[config.mk]
export PLATFORM = ihp-sg13g2
export DESIGN_NAME = mantissa_normalizer_pipe
export DESIGN_NICKNAME = d
export VERILOG_FILES = /design/src/rtl/mantissa_normalizer_pipe.sv
export SDC_FILE = /design/constraint.sdc
export NUM_CORES = 1
export LEC_CHECK = 0
export BUFFER_PORTS_ARGS = -buffer_cell sg13g2_buf_2
export CORE_MARGIN = 24
export CORE_UTILIZATION = 50
export CTS_CLUSTER_DIAMETER = 120
export DETAILED_ROUTE_END_ITERATION = 8
export GPL_ROUTABILITY_DRIVEN = 0
export PLACE_DENSITY = 0.72
export SKIP_LAST_GASP = 1
export SYNTH_ARGS = -nofsm -noshare
export SYNTH_HDL_FRONTEND = slang
export SYNTH_SLANG_ARGS = --single-unit
[constraint.sdc]
create_clock -name clk -period 1.6 [get_ports clk]
set_input_delay 0.08 -clock clk [delete_from_list [all_inputs] [get_ports clk]]
set_output_delay 0.08 -clock clk [all_outputs]
set_load 0.01 [all_outputs]
[src/rtl/mantissa_normalizer_pipe.sv]
// mantissa_normalizer_pipe
//   Two-stage valid/ready post-add normaliser for the floating adder.
//   Stage 1 registers the raw adder result together with its leading-zero
//   count; stage 2 (the output register) holds the normalised fraction,
//   the adjusted exponent and the zero/underflow/overflow flags.
//   Optional build macro: NORM_ROUND_EN (round-to-nearest-even on the
//   carry path; truncation when undefined).
module mantissa_normalizer_pipe #(
    parameter int MANT_W = 24,
    parameter int EXP_W  = 8
) (
    input  logic              clk,
    input  logic              rst_n,
    input  logic              in_valid,
    output logic              in_ready,
    input  logic [MANT_W-1:0] in_mant,
    input  logic              in_carry,
    input  logic [EXP_W-1:0]  in_exp,
    input  logic              in_sign,
    input  logic              in_sticky,
    output logic              out_valid,
    input  logic              out_ready,
    output logic [MANT_W-2:0] out_frac,
    output logic [EXP_W-1:0]  out_exp,
    output logic              out_sign,
    output logic              out_zero,
    output logic              out_uflow,
    output logic              out_oflow
);

    localparam int FW   = MANT_W - 1;
    localparam int LZ_W = $clog2(MANT_W + 1);
    // Exponent maths width: wide enough for EXP_W+1 bits and for the lz count.
    localparam int CW   = (LZ_W > EXP_W + 1) ? LZ_W : EXP_W + 1;
    localparam logic [EXP_W-1:0] EXP_ONES   = {EXP_W{1'b1}};
    localparam logic [CW-1:0]    EXP_ONES_C = CW'(EXP_ONES);

    // Leading-zero count: the highest set bit wins, MANT_W when no bit is set.
    function automatic logic [LZ_W-1:0] lzc(input logic [MANT_W-1:0] m);
        logic [LZ_W-1:0] n;
        n = LZ_W'(MANT_W);
        for (int i = 0; i < MANT_W; i++) begin
            if (m[i]) begin
                n = LZ_W'(MANT_W - 1 - i);
            end else begin
                n = n;
            end
        end
        return n;
    endfunction

    // Stage 1 registers
    logic              s1_valid_r;
    logic [MANT_W-1:0] s1_mant_r;
    logic              s1_carry_r;
    logic [EXP_W-1:0]  s1_exp_r;
    logic              s1_sign_r;
    logic [LZ_W-1:0]   s1_lz_r;

    // Handshake and stage 2 combinational results
    logic              s2_advance_s;
    logic [CW-1:0]     exp_c_s;
    logic [CW-1:0]     lz_c_s;
    logic [CW-1:0]     exp_inc_s;
    logic [FW-1:0]     carry_frac_s;
    logic [CW-1:0]     carry_exp_s;
    logic [FW-1:0]     nxt_frac_s;
    logic [EXP_W-1:0]  nxt_exp_s;
    logic              nxt_zero_s;
    logic              nxt_uflow_s;
    logic              nxt_oflow_s;

    assign s2_advance_s = ~out_valid | out_ready;
    assign in_ready     = ~s1_valid_r | s2_advance_s;

    assign exp_c_s   = CW'(s1_exp_r);
    assign lz_c_s    = CW'(s1_lz_r);
    assign exp_inc_s = exp_c_s + CW'(1);

`ifdef NORM_ROUND_EN
    logic              s1_sticky_r;
    logic              round_up_s;
    logic [MANT_W-1:0] rnd_sum_s;
    // Guard is the bit shifted out by the carry right-shift.
    assign round_up_s = s1_mant_r[0] & (s1_sticky_r | s1_mant_r[1]);
    assign rnd_sum_s  = {1'b0, s1_mant_r[MANT_W-1:1]} + MANT_W'(1);

    // Sticky only matters for rounding, so it is only staged in this build.
    always_ff @(posedge clk or negedge rst_n) begin
        if (!rst_n) begin
            s1_sticky_r <= 1'b0;
        end else if (in_ready && in_valid) begin
            s1_sticky_r <= in_sticky;
        end
    end
`else
    logic unused_sticky_s;
    assign unused_sticky_s = in_sticky;
`endif

    // Stage 1: capture the beat and its leading-zero count.
    always_ff @(posedge clk or negedge rst_n) begin
        if (!rst_n) begin
            s1_valid_r <= 1'b0;
            s1_mant_r  <= {MANT_W{1'b0}};
            s1_carry_r <= 1'b0;
            s1_exp_r   <= {EXP_W{1'b0}};
            s1_sign_r  <= 1'b0;
            s1_lz_r    <= {LZ_W{1'b0}};
        end else if (in_ready) begin
            s1_valid_r <= in_valid;
            if (in_valid) begin
                s1_mant_r  <= in_mant;
                s1_carry_r <= in_carry;
                s1_exp_r   <= in_exp;
                s1_sign_r  <= in_sign;
                s1_lz_r    <= lzc(in_mant);
            end
        end
    end

    // Stage 2 datapath: carry shift, zero, underflow flush or left normalise.
    always_comb begin
        nxt_frac_s   = {FW{1'b0}};
        nxt_exp_s    = {EXP_W{1'b0}};
        nxt_zero_s   = 1'b0;
        nxt_uflow_s  = 1'b0;
        nxt_oflow_s  = 1'b0;
        carry_frac_s = s1_mant_r[MANT_W-1:1];
        carry_exp_s  = exp_inc_s;
`ifdef NORM_ROUND_EN
        if (round_up_s) begin
            if (rnd_sum_s[MANT_W-1]) begin
                carry_frac_s = {FW{1'b0}};
                carry_exp_s  = exp_inc_s + CW'(1);
            end else begin
                carry_frac_s = rnd_sum_s[FW-1:0];
                carry_exp_s  = exp_inc_s;
            end
        end else begin
            carry_frac_s = s1_mant_r[MANT_W-1:1];
            carry_exp_s  = exp_inc_s;
        end
`endif
        if (s1_carry_r) begin
            if (carry_exp_s >= EXP_ONES_C) begin
                nxt_oflow_s = 1'b1;
                nxt_exp_s   = EXP_ONES;
                nxt_frac_s  = {FW{1'b0}};
            end else begin
                nxt_frac_s  = carry_frac_s;
                nxt_exp_s   = EXP_W'(carry_exp_s);
            end
        end else if (s1_mant_r == {MANT_W{1'b0}}) begin
            nxt_zero_s  = 1'b1;
        end else if (lz_c_s >= exp_c_s) begin
            nxt_zero_s  = 1'b1;
            nxt_uflow_s = 1'b1;
        end else begin
            nxt_frac_s  = FW'(s1_mant_r << s1_lz_r);
            nxt_exp_s   = EXP_W'(exp_c_s - lz_c_s);
        end
    end

    // Stage 2 output register: load when empty or when downstream takes the beat.
    always_ff @(posedge clk or negedge rst_n) begin
        if (!rst_n) begin
            out_valid <= 1'b0;
            out_frac  <= {FW{1'b0}};
            out_exp   <= {EXP_W{1'b0}};
            out_sign  <= 1'b0;
            out_zero  <= 1'b0;
            out_uflow <= 1'b0;
            out_oflow <= 1'b0;
        end else if (s2_advance_s) begin
            out_valid <= s1_valid_r;
            if (s1_valid_r) begin
                out_frac  <= nxt_frac_s;
                out_exp   <= nxt_exp_s;
                out_sign  <= s1_sign_r;
                out_zero  <= nxt_zero_s;
                out_uflow <= nxt_uflow_s;
                out_oflow <= nxt_oflow_s;
            end
        end
    end

endmodule

# Yosys cells after proc, flatten, opt, wreduce, memory -nomap -nowiden
# Index checks and enable logic that the tools add are counted.
dict set report op_classes {
  add_sub_neg 2
  n_lt_le_gt_ge 2
  div_mod_pow 0
  reduce_logical 3
  shifts 1
  bitwise_logic 4
  eq_ne 0
  n_mux 39
  n_mul 0
}
# operator count
set ops {}
lappend ops {{$mux 5} 23}
lappend ops {{$mux 23} 4}
lappend ops {{$mux 8} 4}
lappend ops {{$logic_not 24->1} 1}
lappend ops {{$shl 24x5->23} 1}
lappend ops {{$add 8x1->9 const B} 1}
lappend ops {{$ge 9x8->1 const B} 1}
lappend ops {{$ge 5x8->1} 1}
lappend ops {{$sub 8x5->8} 1}
lappend ops {{$mux 1} 7}
lappend ops {{$mux 4} 1}
lappend ops {{$reduce_and 2->1} 2}
lappend ops {{$not 1->1} 2}
lappend ops {{$or 1x1->1} 2}
dict set report totals {
  out_inout_bits 37
  n_memories 0
  reg_bits 76
  latch_bits 0
  input_bits 39
  ramBits 0
  wordCells 64
  mem_bits_ro 0
}

# Longest topological paths before layout
# Gate-level depths: netlist of the first run.
dict set report logic_depth {
  ltp_word 24
  ltp_mapped 9
  ltp_nobuf 6
}

# Worst setup path before layout of the first run
# Ideal clock, no wire load.
dict set report synth_path {
  path_kind {register to register}
  from {register s1_lz_r[0]}
  to {register out_frac[16]}
  period_less_slack_ns 1.266
  path_stages_with_launch 10
  setup_slack_ns 0.334
  n_path_buf 3
  t_required_ns 1.478
  setup_ns 0.122
  arrival_time_ns 1.143
  cell_sequence {dfrbpq_1 buf_16 nor2b_2 nand3_1 nand3_1 nand4_1 nand3_1 buf_4 buf_16 o21ai_1}
}
dict set report synth_between {
  elab_chain_len 4
  elab_cells_between_ends 5
  cone_classes {order compare: 1; shift: 1; mux: 3}
}
# element line
set synth_lines {}
lappend synth_lines {{start, declared} 58} ;# logic [LZ_W-1:0] s1_lz_r;
lappend synth_lines {{start signal, assigned} 109} ;# s1_lz_r <= {LZ_W{1'b0}};
lappend synth_lines {{start signal, assigned} 117} ;# s1_lz_r <= lzc(in_mant);
lappend synth_lines {{$ge 5x8->1 / $shl 24x5->23 (equally long branches)} {156, 160}}
lappend synth_lines {{$mux 23 *} 156} ;# end else if (lz_c_s >= exp_c_s) begin
lappend synth_lines {{$mux 23 *} 154} ;# end else if (s1_mant_r == {MANT_W{1'b0}}) begin
lappend synth_lines {{$mux 23 *} 145} ;# if (s1_carry_r) begin
lappend synth_lines {{end signal, assigned} 169} ;# out_frac <= {FW{1'b0}};
lappend synth_lines {{end signal, assigned} 178} ;# out_frac <= nxt_frac_s;
lappend synth_lines {{end, declared} 23} ;# output logic [MANT_W-2:0] out_frac,
# Mark *: on every way between the ends. The rest lies on a longest branch, timed or not.
# A chain may end at the register's enable or synchronous reset.

# Worst setup path in the final report of the first run
dict set report layout_path {
  from {register s1_lz_r[0]}
  to {register out_frac[20]}
}
# Same word-level chain as after synthesis.

==> results of run 1 <==
## cell type report
class	instances	area [sq um]	area share (%)
Clock buffer	17	392	3.71
Multi-Input combinational cell	379	4510	42.7
Timing Repair Buffer	179	1800	17.1
Inverter	19	107	1.01
Sequential cell	76	3720	35.3
Clock inverter	4	21.8	0.206
## logic make-up (layout without fill, tap and decap cells)
family	Yosys count	after routing	share of synthesized area, %
flip-flops	76	76	42.6
AO/OA/AOI/OAI	136	136	15.4
buffers and inverters	58	219	5.79
AND/OR/NAND/NOR	160	160	15.8
multiplexers	73	73	18.8
XOR/XNOR	10	10	1.66
## worst paths after layout
check | slack (ps) | end | from
min reg2reg | 300 | out_zero | out_zero
min in group asynchronous | 310 | s1_valid_r | rst_n
max | 130 | out_frac[20] | s1_lz_r[0]
min | 30 | out_valid | out_ready
max in group asynchronous | 810 | out_frac[20] | rst_n
max reg2reg | 130 | out_frac[20] | s1_lz_r[0]
## cell usage in the layout, fill, tap and decap left out
| cell | count |
|---|---|
| a21o_1 | 6 |
| a21oi_1 | 29 |
| a221oi_1 | 5 |
| a22oi_1 | 34 |
| and2_1 | 10 |
| and3_1 | 3 |
| and4_1 | 3 |
| buf_1 | 58 |
| buf_2 | 82 |
| buf_4 | 2 |
| buf_8 | 16 |
| dfrbpq_1 | 76 |
| dlygate4sd3_1 | 38 |
| inv_1 | 21 |
| inv_2 | 2 |
| mux2_1 | 57 |
| mux4_1 | 16 |
| nand2_1 | 43 |
| nand2b_1 | 10 |
| nand3_1 | 17 |
| nand3b_1 | 1 |
| nand4_1 | 9 |
| nor2_1 | 34 |
| nor2_2 | 1 |
| nor2b_1 | 6 |
| nor2b_2 | 1 |
| nor3_1 | 6 |
| nor4_1 | 8 |
| o21ai_1 | 62 |
| or2_1 | 8 |
| xnor2_1 | 7 |
| xor2_1 | 3 |
## worst max-delay path, cell delays in order (launching register included)
cell	delay, ps
dfrbpq_1	230
buf_1	230
mux2_1	260
mux2_1	140
mux2_1	150
mux2_1	130
a22oi_1	120
o21ai_1	80
## Yosys cell counts, drive strengths merged (9+ instances only)
cell type,number,area (sq um)
nor2,35,258
mux4,16,610
o21ai,62,562
nand3,17,154
buf,39,399
a22oi,34,369
a21oi,29,263
nand2b,10,90.7
nand4,9,98.0
mux2,57,1030
and2,10,90.7
nand2,43,312
inv,19,107
dfrbpq,76,3720
## state kept, by name, indices dropped and copies added (netlist names)
signal,count
s1_valid_r,1
s1_sign_r,1
out_uflow,1
s1_lz_r,5
out_sign,1
out_oflow,1
out_valid,1
s1_carry_r,1
s1_exp_r,8
out_zero,1
out_exp,8
s1_mant_r,24
out_frac,23
## metal layers
metal   GRT usage [%]  part of all wire, %  up-vias
Metal5              0                 0.25        -
Metal4          0.243                  4.6        6
Metal3           13.1                   46      141
Metal2           19.2                   49     2138
Metal1              -                    -     2260
## per-stage QoR
stage          util [%]  TNS [ps]
5_1_grt            62.2     -7.07
3_3_place_gp       55.9         0
3_5_place_dp       55.9      -440
6_report           62.2         0
2_1_floorplan         -         0
4_1_cts            62.1         0
## timing repair
action | 4_1_cts | 5_1_grt
setup buffers | 1 | 1
resized for setup | 0 | 5
setup endpoints to repair | 8 | 10
hold buffers | 38 | 0
hold endpoints to repair | 38 | 0
pin swaps | 0 | 1
## where the power goes
group	switching (mW)	internal, mW	total [mW]
logic	0.723	0.736	1.46
registers	0.216	3.04	3.26
clock network	0.495	0.760	1.26
==> summary.txt, run 1 <==
Global route
  – All-Layer GR Usage: 7.95%
  – Initial antenna violation count: 0
  – Number of global-route vias before repair: 4493
  – Pin count of the biggest net entering global routing: 17
  – Overall overflow remaining after global route: 0
  – First-pass GRT wire length: 29.9 mm

Layout
  – Fraction of layout instances using a drive strength above 1: 15.4%
  – Net count reported at finish: 711
  – # fillers: 879
  – Final design area excluding fillers: 10600 sq um
  – Growth of design area from synthesis to finish: 20.8%
  – Layout Cells excl Fill: 674
  – Diode insertion count for antenna repair: 0

Die
  – Die Outline Area: 32500 sq um
  – Die outline width: 180 um
  – Io pins: 76
  – Die H: 180 um
  – Starting density of the core: 51.5%
  – Tapcell Cnt: 0
  – Number of rows in the core area: 34
  – Core area: 17000 sq um

Timing
  – Max Clk Rate: 0.681 GHz
  – Max-slew headroom at the worst pin: 86.7%
  – Post-route clock skew: 9.40 ps
  – RSZ-0062 raised after global routing: true
  – Min Hold Slack: 28.0 ps
  – Pins over their fanout limit: 1
  – Endpoints failing hold: 0
  – Pins Over Slew Limit: 0
  – Final critical-path required period: 1470 ps
  – Slew at the pin with the worst max-slew slack: 333 ps
  – Final cycle utilization of the critical path: 91.8%
  – Final setup violating endpoints: 0
  – Least setup slack across all paths after layout: 131 ps

Power and ir drop
  – VDD IR-drop max: 0.00554 V
  – Overall power after layout: 5.97 mW
  – Pwr/cell area: 566 nW/um^2
  – Standby leakage power: 472 nW

Setup path
  – Worst path arrival time: 1680 ps
  – Sort of element at the start of the critical path: flip-flop
  – Kind of end point of the critical path: flip-flop
  – Data required time of the critical path: 1810 ps
  – Number of cells on the worst reg-to-reg path: 7
  – Maximum fanout encountered on the critical timing path: 8
  – Category of the critical setup timing path: reg2reg

Logic synthesis
  – Netlist area before placement: 8740 sq um
  – Top_reg_cell synth: dfrbpq_1
  – Mean area per synthesized cell: 17.0 sq um
  – Number of storage elements in the synthesis netlist: 76
  – Number of distinct standard cells referenced by the synthesized netlist: 31
  – Warnings, synthesis: 1
  – Sequential cell area fraction in the yosys report: 42.6%
  – Post-Syn Instances: 513
  – Number of nets in the synthesized netlist: 552

Min path
  – Cell depth of the worst hold path: 3
  – Path category of the worst min-delay check: in2reg

CTS
  – Total clock buffers created by CTS: 17
  – TritonCTS clock tree: done
  – Clock Latency Late Sink: 340 ps
  – Clock sinks: 76
  – H-tree depth reported by CTS: 4
  – Clock transition at the registers of the reported paths: 30 ps
  – Buffer depth of the longest clock path: 2
  – Cell at the root of the clock tree: buf_4

Routing
  – Amount of wire on Metal3 after detailed routing: 8.91 mm
  – Wire length on Metal2: 9.59 mm
  – Drc violations: 0
  – WL/cell: 28.9 um
  – Post-detailed-route count of antenna-violating nets: 0
  – DR WL Metal4: 900 um
  – Total wirelength of the detailed-routed design: 19.5 mm
  – Number of DRC violations after detailed-routing iteration 0: 216
  – Routed via count: 4545
  – Total iterations of the first detailed-routing run: 4
  – Detailed-route vias per instance: 6.74

Placed design
  – Post-Place Worst Slack: -86.4 ps
  – Post-DP HPWL: 15.6 mm
  – Cell area after placement: 9490 sq um
  – Buffers added on ports: 74
  – Placed cells: 613

Job
  – Maxcap violations: 0

Run status
  – Failing checks: max-fanout violations
  – Result of the run: finished, violations left
(Power assumes the default switching activity.)
==> run 2: changes to the inputs <==
Settings changed: PLACE_DENSITY 0.72 to default, PLACE_DENSITY_LB_ADDON from default to 0.12.
==> summary.txt, run 2 (synthesized netlist as in run 1, its figures left out) <==
Run status
  – Result of the run: finished, violations left
  – Failing checks: max-fanout violations

Die
  – Io pins: 76
  – Die H: 180 um
  – Die Outline Area: 32500 sq um
  – Number of rows in the core area: 34
  – Tapcell Cnt: 0
  – Die outline width: 180 um
  – Starting density of the core: 51.5%
  – Core area: 17000 sq um

Routing
  – Routed via count: 4392
  – Post-detailed-route count of antenna-violating nets: 0
  – Number of DRC violations after detailed-routing iteration 0: 226
  – WL/cell: 28.9 um
  – Amount of wire on Metal3 after detailed routing: 9.61 mm
  – Wire length on Metal2: 9.47 mm
  – DR WL Metal4: 451 um
  – Detailed-route vias per instance: 6.51
  – Total wirelength of the detailed-routed design: 19.5 mm
  – Total iterations of the first detailed-routing run: 4
  – Drc violations: 0

Layout
  – # fillers: 871
  – Net count reported at finish: 712
  – Area of the multi-input gates: 4520 sq um
  – Commonest non-fill, non-tap cells in the layout: buf_2, dfrbpq_1, o21ai_1, mux2_1, buf_1
  – Flip-flop count of the largest register, all copies and words added: 24
  – Final design area excluding fillers: 10600 sq um
  – Fraction of layout instances using a drive strength above 1: 15.7%
  – Storage cell area: 3720 sq um
  – Leading cell type in the layout, fill and taps excluded: buf_2
  – Growth of design area from synthesis to finish: 21.2%
  – Diode insertion count for antenna repair: 0
  – Registers with the highest flip-flop counts: s1_mant_r (24), out_frac (23)
  – Register with the highest flop count: s1_mant_r

Setup path
  – Slowest cell on the critical path: dfrbpq_1
  – Data required time of the critical path: 1820 ps
  – Sort of element at the start of the critical path: flip-flop
  – Kind of end point of the critical path: flip-flop
  – Maximum cell stage delay along the critical path: 260 ps
  – Category of the critical setup timing path: reg2reg
  – Critical Path, Cell by Cell: buf_2, buf_1, mux2_1, mux4_1, nor2_1, a21oi_1, a22oi_1, o21ai_1
  – Maximum fanout encountered on the critical timing path: 8
  – Worst path arrival time: 1700 ps

Power and ir drop
  – Combinational cell fraction of total power: 24.4%
  – VDD IR-drop max: 0.00659 V
  – Switching share of total power: 24.2%
  – Standby leakage power: 471 nW
  – Clk network pwr share: 21.2%
  – Switching pwr: 1.45 mW
  – Share of power burned in registers: 54.4%
  – Pwr/cell area: 566 nW/um^2
  – Cell-internal power: 4.54 mW

Timing
  – Final cycle utilization of the critical path: 92.7%
  – Final setup violating endpoints: 0
  – Total Negative Setup Slacks: 0 ps
  – Final critical-path required period: 1480 ps
  – Endpoints failing hold: 0
  – Max Clk Rate: 0.674 GHz
  – RSZ-0062 raised after global routing: false
  – Post-route clock skew: 7.44 ps
  – Pins Over Slew Limit: 0
  – Max-slew headroom at the worst pin: 87.2%
  – Slew at the pin with the worst max-slew slack: 322 ps
  – Pins over their fanout limit: 1

CTS
  – Clock transition at the registers of the reported paths: 30 ps
  – H-tree depth reported by CTS: 4
  – Clock Latency Late Sink: 340 ps
  – Total clock buffers created by CTS: 17
  – TritonCTS clock tree: done
  – Clock sinks: 76
  – Buffer depth of the longest clock path: 2
  – Cell at the root of the clock tree: buf_4

Placed design
  – Post-DP HPWL: 15.6 mm
  – Buffers added on ports: 74
  – Cell area after placement: 9520 sq um

Global route
  – Initial antenna violation count: 0
  – Overall overflow remaining after global route: 0
  – Pin count of the biggest net entering global routing: 17
  – All-Layer GR Usage: 8.15%
  – Number of global-route vias before repair: 4617
  – First-pass GRT wire length: 31.0 mm

Min path
  – Path category of the worst min-delay check: in2reg

Job
  – Maxcap violations: 0
run 2: worst max-delay path, delay by kind of cell, from the launching register on:
| kind | cells | cell delay [ps] |
|---|---|---|
| buffers and inverters | 2 | 370 |
| muxes | 2 | 430 |
| DFF | 1 | 260 |
| AOI/OAI and AO/OA | 3 | 240 |
| and+or+nand+nor | 1 | 70 |
run 2: final timing paths:
kind	startpoint	endpoint	slack (ps)	cells past startpoint
setup / recovery	s1_lz_r[0]	out_frac[16]	120	8
hold / removal	in_exp[6]	s1_exp_r[6]	280	4
setup reg to reg	s1_lz_r[0]	out_frac[16]	120	8
hold reg to reg	out_zero	out_zero	290	2
max in group asynchronous	rst_n	s1_mant_r[9]	700	4
min in group asynchronous	rst_n	s1_mant_r[0]	360	2
run 2: per-layer routing:
layer	global-route usage, %	vias to the layer above	part of all wire (%)
Metal1	-	2256	-
Metal2	18.7	2049	48
Metal3	14.3	87	49
Metal4	0	0	2.3
Metal5	0	-	0
run 2: layout make-up:
type,instances,area share [%]
multi-input combinational,379,42.6
timing repair buffer,180,17.3
sequential,76,35.1
inverter,19,1.01
clock buffer,17,3.70
clock inverter,4,0.206
run 2: through the flow:
stage / hold WS, ps / total power [mW] / setup slack, ps / util [%] / cells
global route: 264 / 6.28 / 5.03 / 62.4 / 675
floorplan: 162 / 4.15 / 334 / - / 513
detailed placement: 246 / 4.68 / 71.1 / 56.1 / 613
finish: 282 / 5.99 / 117 / 62.4 / 675
global placement: 245 / 4.65 / 143 / 56.1 / 613
CTS: 6.82 / 6.01 / 63.1 / 62.2 / 672
run 2: repair_timing:
item	CTS	global route
hold buffers	38	1
gates resized for setup	0	3
setup endpoints to repair	0	16
endpoints found under the hold margin	40	1
setup buffers	0	2
run 2: power by group through the flow:
stage	clock network, mW	logic (mW)	registers [mW]
after floorplan	0	0.905	3.24
after global placement	0	1.37	3.28
after detailed placement	0	1.40	3.28
after CTS	1.29	1.46	3.26
after global routing	1.38	1.60	3.30
final	1.27	1.46	3.26
==> run 3: changes to the inputs <==
--- a/config.mk
+++ b/config.mk
@@ -7,7 +7,8 @@
 export LEC_CHECK = 0
 export BUFFER_PORTS_ARGS = -buffer_cell sg13g2_buf_2
+export CAP_MARGIN = 5
 export CORE_MARGIN = 24
 export CORE_UTILIZATION = 50
-export CTS_CLUSTER_DIAMETER = 120
+export CTS_CLUSTER_DIAMETER = 40
 export DETAILED_ROUTE_END_ITERATION = 8
 export GPL_ROUTABILITY_DRIVEN = 0
==> constraint.sdc (replaced) <==
create_clock -name clk -period 1.6 [get_ports clk]
set_input_delay 0.48 -clock clk [delete_from_list [all_inputs] [get_ports clk]]
set_output_delay 0.48 -clock clk [all_outputs]
set_load 0.01 [all_outputs]
==> summary.txt, run 3 (synthesized netlist as in run 1, its figures left out) <==
Run status
  – Result of the run: finished, violations left
  – Failing checks: max-fanout violations

Timing
  – Pins Over Slew Limit: 0
  – Max-slew headroom at the worst pin: 87.4%
  – Max Clk Rate: 0.682 GHz
  – Slew at the pin with the worst max-slew slack: 317 ps
  – RSZ-0062 raised after global routing: false
  – Pins over their fanout limit: 1
  – Post-route clock skew: 7.31 ps
  – Final cycle utilization of the critical path: 91.7%
  – Total Negative Setup Slacks: 0 ps
  – Final setup violating endpoints: 0
  – Endpoints failing hold: 0
  – Final critical-path required period: 1470 ps

Power and ir drop
  – VDD IR-drop max: 0.00766 V
  – Overall power after layout: 5.94 mW
  – Standby leakage power: 493 nW
  – Pwr/cell area: 592 nW/um^2

Placed design
  – Post-DP HPWL: 15.5 mm
  – Placed cells: 617
  – Buffers added on ports: 74
  – Cell area after placement: 9610 sq um

Die
  – Number of rows in the core area: 34
  – Die outline width: 180 um
  – Starting density of the core: 51.5%
  – Tapcell Cnt: 0
  – Die Outline Area: 32500 sq um
  – Die H: 180 um
  – Core area: 17000 sq um
  – Io pins: 76

Layout
  – Registers with the highest flip-flop counts: s1_mant_r (24), out_frac (23)
  – Register with the highest flop count: s1_mant_r
  – Commonest non-fill, non-tap cells in the layout: buf_2, dfrbpq_1, o21ai_1, mux2_1, buf_1
  – Net count reported at finish: 675
  – Fraction of layout instances using a drive strength above 1: 18.2%
  – Final design area excluding fillers: 10000 sq um
  – Leading cell type in the layout, fill and taps excluded: buf_2
  – Layout Cells excl Fill: 638
  – Growth of design area from synthesis to finish: 14.7%
  – Diode insertion count for antenna repair: 0
  – Flip-flop count of the largest register, all copies and words added: 24

Setup path
  – Worst path most repeated cell: mux2_1
  – Slowest cell on the critical path: mux2_1
  – Worst path arrival time: 1680 ps
  – Sort of element at the start of the critical path: flip-flop
  – Maximum cell stage delay along the critical path: 250 ps
  – Kind of end point of the critical path: flip-flop
  – Maximum fanout encountered on the critical timing path: 8
  – Count of buffering cells on the critical path with inverters included: 2
  – Data required time of the critical path: 1810 ps
  – Kind of cell adding the most delay to the critical path: multiplexers
  – Critical Path, Cell by Cell: buf_2, buf_1, mux2_1, mux4_1, mux2_1, a22oi_1, o21ai_1
  – Category of the critical setup timing path: reg2reg

Routing
  – Routed via count: 4248
  – Total wirelength of the detailed-routed design: 18.8 mm
  – Drc violations: 0
  – Detailed-route vias per instance: 6.66
  – Total iterations of the first detailed-routing run: 4
  – WL/cell: 29.4 um
  – Post-detailed-route count of antenna-violating nets: 0
  – Number of DRC violations after detailed-routing iteration 0: 172

Global route
  – All-Layer GR Usage: 7.71%
  – Number of global-route vias before repair: 4329
  – Pin count of the biggest net entering global routing: 17
  – Initial antenna violation count: 0
  – First-pass GRT wire length: 28.9 mm
  – Overall overflow remaining after global route: 0

CTS
  – Hold Buf Count CTS: 0
  – TritonCTS clock tree: done
  – Buffer count from post-CTS setup fixing: 0
  – Clock Latency Late Sink: 340 ps
  – H-tree depth reported by CTS: 4
  – Clock sinks: 76
  – Number of gates resized after CTS: 0
  – Clock transition at the registers of the reported paths: 30 ps
  – Total clock buffers created by CTS: 17
  – Buffer depth of the longest clock path: 2
  – Cell at the root of the clock tree: buf_4

Min path
  – Path category of the worst min-delay check: reg2reg

Job
  – Maxcap violations: 0
## run 3: cell types whose count changed in the layout (fill, tap and decap cells not counted), sizes merged
| cell | previous run | this run |
|---|---|---|
| dlygate4sd3 | 39 | 0 |
| buf | 158 | 160 |
## run 3: area by class of cell
cell class	count	area (sq um)
Multi-Input combinational cell	379	4510
Sequential cell	76	3720
Inverter	19	107
Clock buffer	17	392
Clock inverter	4	21.8
Timing Repair Buffer	143	1270
Fill cell	918	6940
## run 3: path summary, 6_finish.rpt
kind / end / depth (start not counted) / slack [ps] / start
max: out_frac[22] / 7 / 130 / s1_lz_r[0]
min: out_exp[7] / 2 / 300 / out_exp[7]
max reg2reg: out_frac[22] / 7 / 130 / s1_lz_r[0]
min reg2reg: out_exp[7] / 2 / 300 / out_exp[7]
max in group asynchronous: s1_mant_r[6] / 3 / 790 / rst_n
min in group asynchronous: s1_mant_r[4] / 1 / 330 / rst_n
## run 3: power by group
part	internal, mW	switching, mW
clock	0.761	0.513
sequential	3.04	0.211
combinational	0.704	0.706
total	4.51	1.43
## run 3: tightest hold or removal path, cell delays in order (launching register included)
cell	delay [ps]
dfrbpq_1	170
inv_1	40
a22oi_1	50
## run 3: stage by stage
step           hold slack, ps  utilization (%)  setup slack [ps]
2_1_floorplan             287                -               160
3_3_place_gp              282             56.7              72.6
3_5_place_dp              292             56.7              47.9
4_1_cts                   283             59.1               141
5_1_grt                   267             59.1              20.1
6_report                  298             59.1               133
## run 3: metal layers
metal   vias to the layer above  track usage [%]  wire, um
Metal5                        -                0        57
Metal4                        5           0.0270       780
Metal3                      111             13.8      9460
Metal2                     1946             17.3      8490
Metal1                     2186                -         -
